File: src/rtl/clk_gen_pkg.sv
// Shared types and helpers for the clk_gen reference-clock generator.
// Optional build macro used by the generator files: CLK_GEN_DUTY50_EN.
package clk_gen_pkg;

  localparam int unsigned DIV_MIN       = 2;
  localparam int unsigned DIV_WIDTH_DEF = 16;

  typedef logic [DIV_WIDTH_DEF-1:0] div_t;

  // Rounded period ratio, clamped to what a width-bit divider can represent.
  function automatic int unsigned calc_div(input int unsigned period,
                                           input int unsigned src_period,
                                           input int unsigned width);
    longint unsigned d;
    longint unsigned dmax;
    d    = (64'(period) + 64'(src_period / 2)) / 64'(src_period);
    dmax = (64'd1 << width) - 64'd1;
    if (d < 64'(DIV_MIN)) begin
      d = 64'(DIV_MIN);
    end else if (d > dmax) begin
      d = dmax;
    end
    return 32'(d);
  endfunction

endpackage

File: src/rtl/clk_gen_cnt.sv
// Period counter for clk_gen: wraps at div-1 and flags whether the next count is in the high phase.
// With CLK_GEN_DUTY50_EN the high phase is floor(div/2); the top adds the extra half cycle.
module clk_gen_cnt
  import clk_gen_pkg::*;
#(
  parameter int unsigned DIV_WIDTH = 16
) (
  input  logic                 clk_i,
  input  logic                 rst_ni,
  input  logic                 clr_i,
  input  logic [DIV_WIDTH-1:0] div_i,
  output logic                 wrap_o,
  output logic                 high_next_o
);

  logic [DIV_WIDTH-1:0] cnt_q;
  logic [DIV_WIDTH-1:0] cnt_d;
  logic [DIV_WIDTH-1:0] high_len;

  // >= rather than == keeps the counter bounded even if div_i were ever to shrink mid-period.
  assign wrap_o = (cnt_q >= (div_i - 1'b1));

`ifdef CLK_GEN_DUTY50_EN
  assign high_len = div_i >> 1;
`else
  assign high_len = div_i - (div_i >> 1);
`endif

  always_comb begin
    cnt_d = cnt_q + 1'b1;
    if (clr_i || wrap_o) begin
      cnt_d = '0;
    end
  end

  assign high_next_o = (cnt_d < high_len);

  always_ff @(posedge clk_i or negedge rst_ni) begin
    if (!rst_ni) begin
      cnt_q <= '0;
    end else begin
      cnt_q <= cnt_d;
    end
  end

endmodule

File: src/rtl/clk_gen.sv
// Integer-divided, glitch-free reference clock with a runtime valid/ready divider update.
// CLK_GEN_DUTY50_EN adds a falling-edge flop so odd divisors give an exact 50% duty cycle.
module clk_gen
  import clk_gen_pkg::*;
#(
  parameter int unsigned CLK_PERIOD = 30517,
  parameter int unsigned SRC_PERIOD = 10,
  parameter int unsigned DIV_WIDTH  = 16
) (
  input  logic                 clk_i,
  input  logic                 rst_ni,
  input  logic                 en_i,
  input  logic                 div_valid_i,
  input  logic [DIV_WIDTH-1:0] div_i,
  output logic                 div_ready_o,
  output logic [DIV_WIDTH-1:0] div_o,
  output logic                 clk_o,
  output logic                 tick_o
);

  localparam int unsigned          DEFAULT_DIV = calc_div(CLK_PERIOD, SRC_PERIOD, DIV_WIDTH);
  localparam logic [DIV_WIDTH-1:0] DIV_RST     = DIV_WIDTH'(DEFAULT_DIV);
  localparam logic [DIV_WIDTH-1:0] DIV_LO      = DIV_WIDTH'(DIV_MIN);

  logic                 run_q, run_d;
  logic                 clk_q, clk_d;
  logic                 tick_q, tick_d;
  logic                 pend_q, pend_d;
  logic [DIV_WIDTH-1:0] div_q, div_d;
  logic [DIV_WIDTH-1:0] pdiv_q, pdiv_d;
  logic                 wrap;
  logic                 high_next;
  logic                 clr;

  // Idle holds the counter at 0; a stop request only lands on the wrap so no runt pulse escapes.
  assign clr = ~run_q | (wrap & ~en_i);

  clk_gen_cnt #(
    .DIV_WIDTH(DIV_WIDTH)
  ) u_cnt (
    .clk_i      (clk_i),
    .rst_ni     (rst_ni),
    .clr_i      (clr),
    .div_i      (div_q),
    .wrap_o     (wrap),
    .high_next_o(high_next)
  );

  always_comb begin
    run_d  = run_q ? ~(wrap & ~en_i) : en_i;
    clk_d  = run_d & high_next;
    tick_d = clk_d & ~clk_q;
    div_d  = div_q;
    pend_d = pend_q;
    pdiv_d = pdiv_q;
    // Apply and accept are mutually exclusive: acceptance needs pend_q low.
    if (pend_q && (!run_q || wrap)) begin
      div_d  = pdiv_q;
      pend_d = 1'b0;
    end else if (div_valid_i && !pend_q) begin
      pend_d = 1'b1;
      pdiv_d = (div_i < DIV_LO) ? DIV_LO : div_i;
    end
  end

  always_ff @(posedge clk_i or negedge rst_ni) begin
    if (!rst_ni) begin
      run_q  <= 1'b0;
      clk_q  <= 1'b0;
      tick_q <= 1'b0;
      pend_q <= 1'b0;
      div_q  <= DIV_RST;
      pdiv_q <= DIV_RST;
    end else begin
      run_q  <= run_d;
      clk_q  <= clk_d;
      tick_q <= tick_d;
      pend_q <= pend_d;
      div_q  <= div_d;
      pdiv_q <= pdiv_d;
    end
  end

`ifdef CLK_GEN_DUTY50_EN
  logic neg_q;

  always_ff @(negedge clk_i or negedge rst_ni) begin
    if (!rst_ni) begin
      neg_q <= 1'b0;
    end else begin
      neg_q <= clk_q & div_q[0];
    end
  end

  assign clk_o = clk_q | neg_q;
`else
  assign clk_o = clk_q;
`endif

  assign tick_o      = tick_q;
  assign div_o       = div_q;
  assign div_ready_o = ~pend_q;

endmodule

File: config.mk
export PLATFORM = asap7
export DESIGN_NAME = clk_gen
export DESIGN_NICKNAME = d
export VERILOG_FILES = /design/src/rtl/clk_gen_pkg.sv /design/src/rtl/clk_gen_cnt.sv /design/src/rtl/clk_gen.sv
export SDC_FILE = /design/constraint.sdc
export NUM_CORES = 1
export LEC_CHECK = 0
export ABC_AREA = 1
export BUFFER_PORTS_ARGS = -buffer_cell BUFx2_ASAP7_75t_R
export CAP_MARGIN = 20
export CELL_PAD_IN_SITES_DETAIL_PLACEMENT = 1
export CELL_PAD_IN_SITES_GLOBAL_PLACEMENT = 1
export CORE_MARGIN = 1
export CORE_UTILIZATION = 35
export CORNER = BC
export CTS_CLUSTER_DIAMETER = 8
export CTS_CLUSTER_SIZE = 14
export DETAILED_ROUTE_END_ITERATION = 6
export MAX_ROUTING_LAYER = M5
export PLACE_DENSITY_LB_ADDON = 0.1
export SLEW_MARGIN = 10
export SYNTH_ARGS = -nofsm -noshare
export SYNTH_HDL_FRONTEND = slang
export SYNTH_HIERARCHICAL = 1
export SYNTH_MINIMUM_KEEP_SIZE = 0
export SYNTH_SLANG_ARGS = --single-unit
File: constraint.sdc
# times in ps, capacitances in fF
create_clock -name clk_i -period 450 [get_ports clk_i]
set_input_delay 0 -clock clk_i [delete_from_list [all_inputs] [get_ports clk_i]]
set_output_delay 0 -clock clk_i [all_outputs]
set_load 0.5 [all_outputs]
==> metrics.md, run 1 <==
| Metric | Value |
|---|---|
| Final period utilization | 0.954 |
| Area Overhead vs Synth | 18.7% |
| Dpl cells | 790 |
| M2 usage | 0.160 |
| Drt wl/cell | 1.77 um |
| Min Clock Period, post-route | 429 ps |
| Core area | 208 um^2 |
| Main synth FF type | DFFASRHQNx1 |
| Cell variety after synth | 38 |
| Layout filler cell count | 1431 |
| Number of global-route vias before repair | 5145 |
| Hold Crit Class | in -> async |
| Synth Register Bits | 52 |
| GP Congestion | 0.636 |
| Max-slew violation count | 0 |
| Synth top area share | 0.265 |
| Mapped Area | 74.5 um^2 |
| CTS max path bufs | 2 |
| Starting density of the core | 0.358 |
| Main area contributors after synthesis | DFFASRHQNx1 26%, NOR2x1 12%, XOR2x2 7.8% |
| Detailed router's first-iteration violation count | 57 |
| Fin. Hold Viols | 3 |
| Final antenna-violating net count | 0 |
| Hpwl dp | 1240 um |
| Routed WL | 1540 um |
| Synthesized instance count | 596 |
| Max Cap Viol | 0 |
| Avg Vias per Cell | 5.88 |
| Finished Core Util | 0.425 |
| Worst-path clk slew | 25 ps |
| Top cells by count, synth | 105 x NOR2x1, 100 x INVx1, 52 x DFFASRHQNx1 |
| CTS tree | built |
| Critical Path RT | 484 ps |
| Clock tree sinks | 52 |
| Leading area contributor after synthesis | DFFASRHQNx1 |
| Non-Filler Instances | 869 |
| Crit path DAT | 463 ps |
| First-pass GRT wire length | 2510 um |
| Final setup violating endpoints | 0 |
| GRT overflow | 0 |
| Fin Setup TNS | 0 ps |
| Failing checks | hold timing |
| Nets | 782 |
| Crit-path max FO | 8 |
| Async SR Flop Fraction | 1.00 |
| Max_slew headroom | 0.316 |
| Die height | 16.6 um |
| Die width | 16.6 um |
| M4 Usage GRT | 0.0190 |
| Worst Max-Slew Pin Slew | 219 ps |
| Largest net degree at the start of global routing | 53 |
| Maximum vdd drop | 3830 uV |
| Leakage | 50.7 nW |
| Fraction of layout cells with a size suffix above 1 | 0.358 |
| Count leader, synth | NOR2x1 |
| Ant. Diodes | 0 |
| Most used routing layer | M2 |
| RSZ-0062 raised after global routing | no |
| CTS Buf Count | 5 |
| Drt drc | 0 |
| Clock Latency Late Sink | 47 ps |
| PortBufs | 38 |
| Setup CP Type | reg -> reg |
| Startpoint types | register |
| YS warnings | 33 |
| Die area | 275 um^2 |
| Power Density | 22400 nW/um^2 |
| Setup WS pre-CTS | -2.72 ps |
| Setup Skew | 4.45 ps |
| GR Layer Usage M3 | 0.147 |
| Run status | finished with violations |
| Sequential cell area fraction in the yosys report | 0.265 |
| Clock root cell | BUFx4 |
| Setup WS post-layout | 20.8 ps |
| Critical Path End Type | register |
| Total global-route track usage | 0.0910 |
| Number of top-level pins | 39 |
| TritonRoute pass-1 iters | 4 |
| Hold WS | -1.70 ps |
| Total power draw | 1.98 mW |
| Fmax | 2.33 GHz |
| Htree depth | 2 |
| Vias | 5111 |
| Std-Cell Rows | 53 |
| Syn avg cell area | 0.125 um^2 |
[state kept, by name, summed over array words and instances (netlist names)]
signal       count
tick_o           1
pdiv_q          16
u_cnt/cnt_q     16
div_o           16
clk_o            1
run_q            1
pend_q           1
[area by class of cell]
type                    instances  area, um^2  share of cell area
clock buffers                   6       0.685             0.00775
clock inverters                 2       0.204             0.00231
inverters                     105        4.80              0.0543
multi-input cells             415        47.3               0.536
flip-flops and latches         52        19.7               0.223
well taps                     106        3.09              0.0350
tie cells                      52        2.27              0.0257
repair buffers                131        10.3               0.116
[per-stage QoR]
stage / hold WS [ps] / instance area, um^2
final: -1.70 / 88.4
after global routing: 0.178 / 88.4
after CTS: 0.190 / 87.6
after floorplan: -25.8 / 76.6
after global placement: 16.3 / 81.8
after detailed placement: 16.6 / 81.8
[per-layer routing]
layer  up-vias  wire, um
M1        2113         -
M2        2866       659
M3         111       788
M4          21        66
M5           0        21
M6           0         0
M7           -         0
[critical path: stages (launching register included)]
cell	delay [ps]
DFFASRHQNx1	42
INVx1	15
NOR2x2	23
NAND3x2	22
NOR2x2	15
NAND2x2	17
NAND2x2	15
AOI21x1	15
INVx1	10
AOI21x1	13
NAND2x2	11
NOR2x2	10
NOR2x2	12
NAND2x1	12
INVx1	11
OAI21x1	16
INVx2	10
NAND3x2	26
BUFx6f	19
NOR2x2	9
XOR2x2	26
NOR2x1	11
NAND2x1	14
OAI21x1	9
AOI21x1	11
AND3x1	18
[layout by cell type (no fill, tap or decap), types with 2 or more instances in the layout]
master       count
AND2x2          21
AND3x1           9
AO21x1          27
AO21x2          14
AO32x1           3
AOI21x1         37
AOI22x1          3
BUFx2          100
BUFx3           26
BUFx4            5
BUFx6f           5
DFFASRHQNx1     52
INVx1           94
INVx2            9
INVx5            2
NAND2x1         43
NAND2x2         10
NAND3x1         15
NAND3x2          8
NOR2x1         105
NOR2x2          21
NOR3x1           3
OA21x2           6
OAI21x1         35
OR3x1            4
OR4x1            3
TIEHIx1         52
XNOR2x2          4
XOR2x1           2
XOR2x2          36
[path summary, 6_finish.rpt]
kind / start / endpoint / slack, ps / cells after the start
worst max-delay path: div_o[2] / tick_o / 21 / 25
worst max register to register: div_o[2] / tick_o / 21 / 25
min in group clk_i: div_i[10] / pdiv_q[10] / 2 / 5
worst min register to register: pdiv_q[1] / div_o[1] / 52 / 2
max in group asynchronous: rst_ni / div_o[5] / 361 / 2
worst min-delay path: rst_ni / u_cnt/cnt_q[11] / -2 / 2
[cell families (layout without fill, tap and decap cells)]
group | count (synthesis) | after routing | synth area share
compound gates | 128 | 128 | 0.188
xor+xnor | 43 | 43 | 0.0932
fa+ha+maj | 1 | 1 | 0.00176
buf+inv | 127 | 244 | 0.0991
flops | 52 | 52 | 0.265
other cells | 2 | 52 | 0.00117
simple gates | 243 | 243 | 0.352
[power breakdown]
group	switching, mW	total [mW]	internal (mW)
sequential	0.0503	0.291	0.240
clock	0.0647	0.106	0.0408
combinational	0.899	1.59	0.688
[what timing repair did]
action                                  CTS  global route
hold endpoints to repair                 41             0
setup buffers                             3             6
endpoints found under the setup margin    2             2
hold buffers                             62             0
resized for setup                         0            10
pin swaps                                 1             8
Power figures use the tool's default switching activity.
==> run 2, diff against run 1 <==
--- a/config.mk
+++ b/config.mk
@@ -20,3 +20,3 @@
 export PLACE_DENSITY_LB_ADDON = 0.1
-export SLEW_MARGIN = 10
+export SLEW_MARGIN = 20
 export SYNTH_ARGS = -nofsm -noshare
==> constraint.sdc (replaced) <==
# times in ps, capacitances in fF
create_clock -name clk_i -period 450 [get_ports clk_i]
set_input_delay 90 -clock clk_i [delete_from_list [all_inputs] [get_ports clk_i]]
set_output_delay 90 -clock clk_i [all_outputs]
set_load 0.5 [all_outputs]
==> metrics.md, run 2 (same netlist as run 1, synthesis figures left out) <==
| Metric | Value |
|---|---|
| RSZ-0062 raised after global routing | no (unchanged) |
| Clock share of power | 0.048 (was 0.053) |
| Final antenna-violating net count | 0 (unchanged) |
| Max Cap Viol | 0 (unchanged) |
| Ant. Diodes | 0 (unchanged) |
| Drt wl/cell | 1.81 um (was 1.77 um) |
| Power Density | 23100 nW/um^2 (was 22400 nW/um^2) |
| Most frequent cells in the layout | 105 x NOR2x1, 95 x INVx1, 52 x DFFASRHQNx1, 52 x TIEHIx1, 43 x NAND2x1 (was 105 x NOR2x1, 100 x BUFx2, 94 x INVx1) |
| Maximum vdd drop | 3790 uV (was 3830 uV) |
| Fin Setup TNS | 0 ps (unchanged) |
| Area Overhead vs Synth | 13.1% (was 18.7%) |
| Dpl cells | 791 (was 790) |
| Power share of the sequential group | 0.149 (was 0.147) |
| Die area | 275 um^2 (unchanged) |
| Routed WL | 1470 um (was 1540 um) |
| CTS max path bufs | 2 (unchanged) |
| M2 wire length | 646 um (was 659 um) |
| Pint | 0.939 mW (was 0.969 mW) |
| First-pass GRT wire length | 2380 um (was 2510 um) |
| Crit path DAT | 460 ps (was 463 ps) |
| Cts hold-fix bufs | 0 (was 62) |
| Area taken by multi-input logic gates | 47.5 um^2 (was 47.3 um^2) |
| Logic pwr share | 0.803 (was 0.800) |
| Run status | finished clean (was finished with violations) |
| Routed wl M3 | 741 um (was 788 um) |
| Leakage | 48.4 nW (was 50.7 nW) |
| Design area | 84.2 um^2 (was 88.4 um^2) |
| CTS tree | built (unchanged) |
| Fmax | 2.34 GHz (was 2.33 GHz) |
| M4 WL | 56 um (was 66 um) |
| Hold WS | 50.6 ps (was -1.70 ps) |
| Number of top-level pins | 39 (unchanged) |
| Starting density of the core | 0.358 (unchanged) |
| Clock Latency Late Sink | 46 ps (was 47 ps) |
| Dpl cell area | 81.9 um^2 (was 81.8 um^2) |
| Critical Path RT | 482 ps (was 484 ps) |
| Non-Filler Instances | 811 (was 869) |
| Avg Vias per Cell | 5.94 (was 5.88) |
| Fraction of layout cells with a size suffix above 1 | 0.302 (was 0.358) |
| CTS Buf Count | 5 (unchanged) |
| TritonRoute pass-1 iters | 3 (was 4) |
| Min Clock Period, post-route | 428 ps (was 429 ps) |
| Clock root cell | BUFx4 (unchanged) |
| Number of global-route vias before repair | 4886 (was 5145) |
| Reg area | 19.7 um^2 (unchanged) |
| Total global-route track usage | 0.0865 (was 0.0910) |
| Core area | 208 um^2 (unchanged) |
| Worst-path clk slew | 24 ps (was 25 ps) |
| Fin. Hold Viols | 0 (was 3) |
| Hold Crit Class | reg -> reg (was in -> async) |
| Hpwl dp | 1240 um (about the same) |
| Std-Cell Rows | 53 (unchanged) |
| Worst Max-Slew Pin Slew | 154 ps (was 219 ps) |
| GP Congestion | 0.631 (was 0.636) |
| Vias | 4815 (was 5111) |
| NetSw | 1.01 mW (about the same) |
| GRT overflow | 0 (unchanged) |
| Htree depth | 2 (unchanged) |
| Layout filler cell count | 1350 (was 1431) |
| Crit-path max FO | 5 (was 8) |
| PortBufs | 38 (unchanged) |
| Final period utilization | 0.950 (was 0.954) |
| Critical Path End Type | register (unchanged) |
| Die height | 16.6 um (unchanged) |
| Largest net degree at the start of global routing | 35 (was 53) |
| Max-slew violation count | 0 (unchanged) |
| Max_slew headroom | 0.518 (was 0.316) |
| Setup Skew | 3.50 ps (was 4.45 ps) |
| Sw Ratio | 0.517 (was 0.511) |
| Drt drc | 0 (unchanged) |
| Most common cell after layout, fill and taps aside | NOR2x1 (unchanged) |
| Setup CP Type | reg -> reg (unchanged) |
| Clock tree sinks | 52 (unchanged) |
| Die width | 16.6 um (unchanged) |
| Final setup violating endpoints | 0 (unchanged) |
| Startpoint types | register (unchanged) |
| Nets | 725 (was 782) |
| Detailed router's first-iteration violation count | 44 (was 57) |
-- run 2: stage by stage --
stage / setup slack (ps) / utilization / total power [mW]
global placement: 5.17 / 0.394 / 1.80
floorplan: 20.9 / - / 1.67
finish: 22.3 / 0.405 / 1.94
detailed placement: -0.718 / 0.394 / 1.82
CTS: 8.52 / 0.399 / 1.92
global route: 0.506 / 0.405 / 2.03
-- run 2: path summary, 6_finish.rpt --
kind / cells after the start / start / slack, ps / endpoint
max in group asynchronous: 1 / rst_ni / 323 / pdiv_q[2]
worst min register to register: 3 / pdiv_q[1] / 51 / pdiv_q[1]
worst min-delay path: 3 / pdiv_q[1] / 51 / pdiv_q[1]
min in group asynchronous: 1 / rst_ni / 65 / div_o[15]
worst max register to register: 24 / div_o[1] / 22 / tick_o
worst max-delay path: 24 / div_o[1] / 22 / tick_o
-- run 2: power groups by stage --
stage / Sequential [mW] / Clock (mW) / Combinational [mW]
global route: 0.295 / 0.0993 / 1.64
detailed placement: 0.295 / 0 / 1.52
global placement: 0.295 / 0 / 1.51
CTS: 0.291 / 0.0955 / 1.54
finish: 0.290 / 0.0924 / 1.56
floorplan: 0.286 / 0 / 1.39
-- run 2: layout make-up --
cell class / count / area share
Clock inverter: 2 / 0.00225
Timing Repair Buffer: 73 / 0.0731
Clock buffer: 5 / 0.00606
Inverter: 105 / 0.0568
Sequential cell: 52 / 0.234
Tie cell: 52 / 0.0270
Multi-Input combinational cell: 416 / 0.564
Tap cell: 106 / 0.0367
-- run 2: layer usage --
metal,track usage,up-vias,part of all wire
M7,-,-,0
M6,-,0,0
M5,0.0109,0,0.013
M4,0.0167,17,0.038
M3,0.136,104,0.51
M2,0.159,2694,0.44
M1,-,2000,-
-- run 2: what timing repair did --
action | CTS | global route
resized for setup | 0 | 7
gates cloned | 0 | 1
endpoints found under the setup margin | 2 | 2
setup buffers | 4 | 8
hold endpoints to repair | 0 | 0
pin swaps | 1 | 11
-- run 2: worst max-delay path: stages (launching register included) --
cell         delay [ps]
DFFASRHQNx1          46
INVx1                16
NOR2x2               22
NAND2x2              20
NOR2x2               19
AO21x1               25
AOI21x1              11
NOR2x1               13
AOI21x1              14
NAND2x2              11
NOR2x2               10
NOR2x2               14
NAND2x1              13
INVx1                11
OAI21x1              16
INVx2                12
NAND3x2              22
BUFx3                20
OAI21x1              12
NAND2x2              14
NOR2x2               11
NAND2x1              15
NOR2x1               13
AOI21x1              11
AND3x1               19
==> run 3, diff against run 2 <==
GPL_TIMING_DRIVEN = 0   (was not set)
==> metrics.md, run 3 (same netlist as run 1, synthesis figures left out) <==
| Metric | Value |
|---|---|
| Max-slew violation count | 0 (unchanged) |
| Reg area | 19.7 um^2 (unchanged) |
| Largest net degree at the start of global routing | 53 (was 35) |
| Hpwl dp | 1230 um (was 1240 um) |
| Leakage | 53.3 nW (was 48.4 nW) |
| Area Overhead vs Synth | 18.8% (was 13.1%) |
| Total global-route track usage | 0.0871 (was 0.0865) |
| Clock tree sinks | 52 (unchanged) |
| Routed WL | 1480 um (was 1470 um) |
| Maximum vdd drop | 4610 uV (was 3790 uV) |
| Clock root cell | BUFx4 (unchanged) |
| CTS Buf Count | 5 (unchanged) |
| Dpl cell area | 82.5 um^2 (was 81.9 um^2) |
| Finished Core Util | 0.426 (was 0.405) |
| Critical Path End Type | register (unchanged) |
| Most frequent cells in the layout | 101 x NOR2x1, 91 x INVx1, 52 x DFFASRHQNx1, 52 x TIEHIx1, 46 x BUFx3 (was 105 x NOR2x1, 95 x INVx1, 52 x DFFASRHQNx1, 52 x TIEHIx1, 43 x NAND2x1) |
| Setup Skew | 6.04 ps (was 3.50 ps) |
| Max_slew headroom | 0.308 (was 0.518) |
| GP Congestion | 0.590 (was 0.631) |
| Setup WS post-layout | 15.4 ps (was 22.3 ps) |
| Hold Crit Class | reg -> reg (unchanged) |
| Design area | 88.5 um^2 (was 84.2 um^2) |
| Drt wl/cell | 1.75 um (was 1.81 um) |
| Fmax | 2.30 GHz (was 2.34 GHz) |
| Die height | 16.6 um (unchanged) |
| Detailed router's first-iteration violation count | 56 (was 44) |
| Area taken by multi-input logic gates | 47.9 um^2 (was 47.5 um^2) |
| Crit path DAT | 469 ps (was 460 ps) |
| Fin Setup TNS | 0 ps (unchanged) |
| Starting density of the core | 0.358 (unchanged) |
| Avg Vias per Cell | 5.85 (was 5.94) |
| Most common cell after layout, fill and taps aside | NOR2x1 (unchanged) |
| Setup CP Type | reg -> reg (unchanged) |
| Std-Cell Rows | 53 (unchanged) |
| Drt drc | 0 (unchanged) |
| Startpoint types | register (unchanged) |
| Cts hold-fix bufs | 0 (unchanged) |
| CTS max path bufs | 2 (unchanged) |
| Htree depth | 2 (unchanged) |
| Setup WS pre-CTS | -32.9 ps (was -0.718 ps) |
| Min Clock Period, post-route | 435 ps (was 428 ps) |
| Ant. Diodes | 0 (unchanged) |
| Run status | finished clean (unchanged) |
| Vias | 4922 (was 4815) |
| PortBufs | 38 (unchanged) |
| Fraction of layout cells with a size suffix above 1 | 0.348 (was 0.302) |
| Crit-path max FO | 6 (was 5) |
| RSZ-0062 raised after global routing | yes (was no) |
| Core area | 208 um^2 (unchanged) |
| Number of global-route vias before repair | 4917 (was 4886) |
| Number of top-level pins | 39 (unchanged) |
| Worst-path clk slew | 28 ps (was 24 ps) |
| Final period utilization | 0.966 (was 0.950) |
| TritonRoute pass-1 iters | 2 (was 3) |
| Clock Latency Late Sink | 49 ps (was 46 ps) |
| Nets | 755 (was 725) |
| Origin of the critical flop-to-flop path | div_o[2] (was div_o[1]) |
| Die width | 16.6 um (unchanged) |
| First-pass GRT wire length | 2380 um (about the same) |
| Layout filler cell count | 1382 (was 1350) |
| Hold path start | clk_o (was pdiv_q[1]) |
| Worst Max-Slew Pin Slew | 222 ps (was 154 ps) |
| CTS tree | built (unchanged) |
| Fin. Hold Viols | 0 (unchanged) |
| Final setup violating endpoints | 0 (unchanged) |
| Power Density | 23400 nW/um^2 (was 23100 nW/um^2) |
| Max Cap Viol | 0 (unchanged) |
| Final antenna-violating net count | 0 (unchanged) |
| Die area | 275 um^2 (unchanged) |
| Crit. Startpoint | div_o[2] (was div_o[1]) |
| Critical Path RT | 485 ps (was 482 ps) |
| GRT overflow | 0 (unchanged) |
## run 3: routing by layer
metal,up-vias,wire (um),GRT usage
M1,2057,-,-
M2,2754,621,0.150
M3,95,791,0.148
M4,16,42,0.0132
M5,0,19,0.0106
M6,0,0,-
M7,-,0,-
## run 3: report_power, final
part	total [mW]	leakage (nW)	internal [mW]	switching [mW]
Clock	0.0995	0.599	0.0340	0.0655
Combinational	1.68	47.0	0.755	0.928
Sequential	0.289	5.76	0.240	0.0483
Total	2.07	53.3	1.03	1.04
## run 3: critical path: stages, from the launching register on
cell and delay, ps:
DFFASRHQNx1 45, INVx2 11, BUFx6f 14, NOR2x2 18
NAND2x2 18, NOR2x2 13, NAND2x2 18, NOR2x1 15
OAI21x1 17, INVx1 10, AOI21x1 12, AOI21x1 13
NOR2x2 11, NOR2x2 10, NAND2x2 11, INVx2 7
OAI21x1 19, INVx2 11, NAND3x2 22, BUFx6f 18
NOR2x2 8, XOR2x2 27, NOR2x2 9, AOI21x1 11
OAI21x1 11, AOI21x1 14, AND3x1 21
## run 3: path summary, 6_finish.rpt
| check | end | slack [ps] | depth (start not counted) |
|---|---|---|---|
| max in group asynchronous | pdiv_q[2] | 282 | 1 |
| max | tick_o | 15 | 26 |
| max reg2reg | tick_o | 15 | 26 |
| min reg2reg | tick_o | 44 | 1 |
| min in group asynchronous | u_cnt/cnt_q[14] | 73 | 1 |
| min | tick_o | 44 | 1 |
## run 3: cell type report
| type | instances | area share |
|---|---|---|
| tap | 106 | 0.0349 |
| tie | 52 | 0.0257 |
| timing repair buffer | 84 | 0.0801 |
| multi-input combinational | 415 | 0.541 |
| buffer | 20 | 0.0287 |
| clock inverter | 2 | 0.00478 |
| clock buffer | 6 | 0.00659 |
| inverter | 105 | 0.0550 |
| sequential | 52 | 0.223 |
## run 3: per-stage QoR
step,hold slack (ps),std cells,power [mW]
after detailed placement,46.4,790,1.84
after CTS,45.2,813,2.00
final,43.7,842,2.07
after global routing,45.5,842,2.16
after global placement,47.4,790,1.82
after floorplan,41.6,646,1.67
## run 3: repair_timing
action / CTS / global route
setup buffers: 14 / 31
setup endpoints to repair: 2 / 2
pin swaps: 17 / 42
resized for setup: 15 / 14
gates cloned: 1 / 0
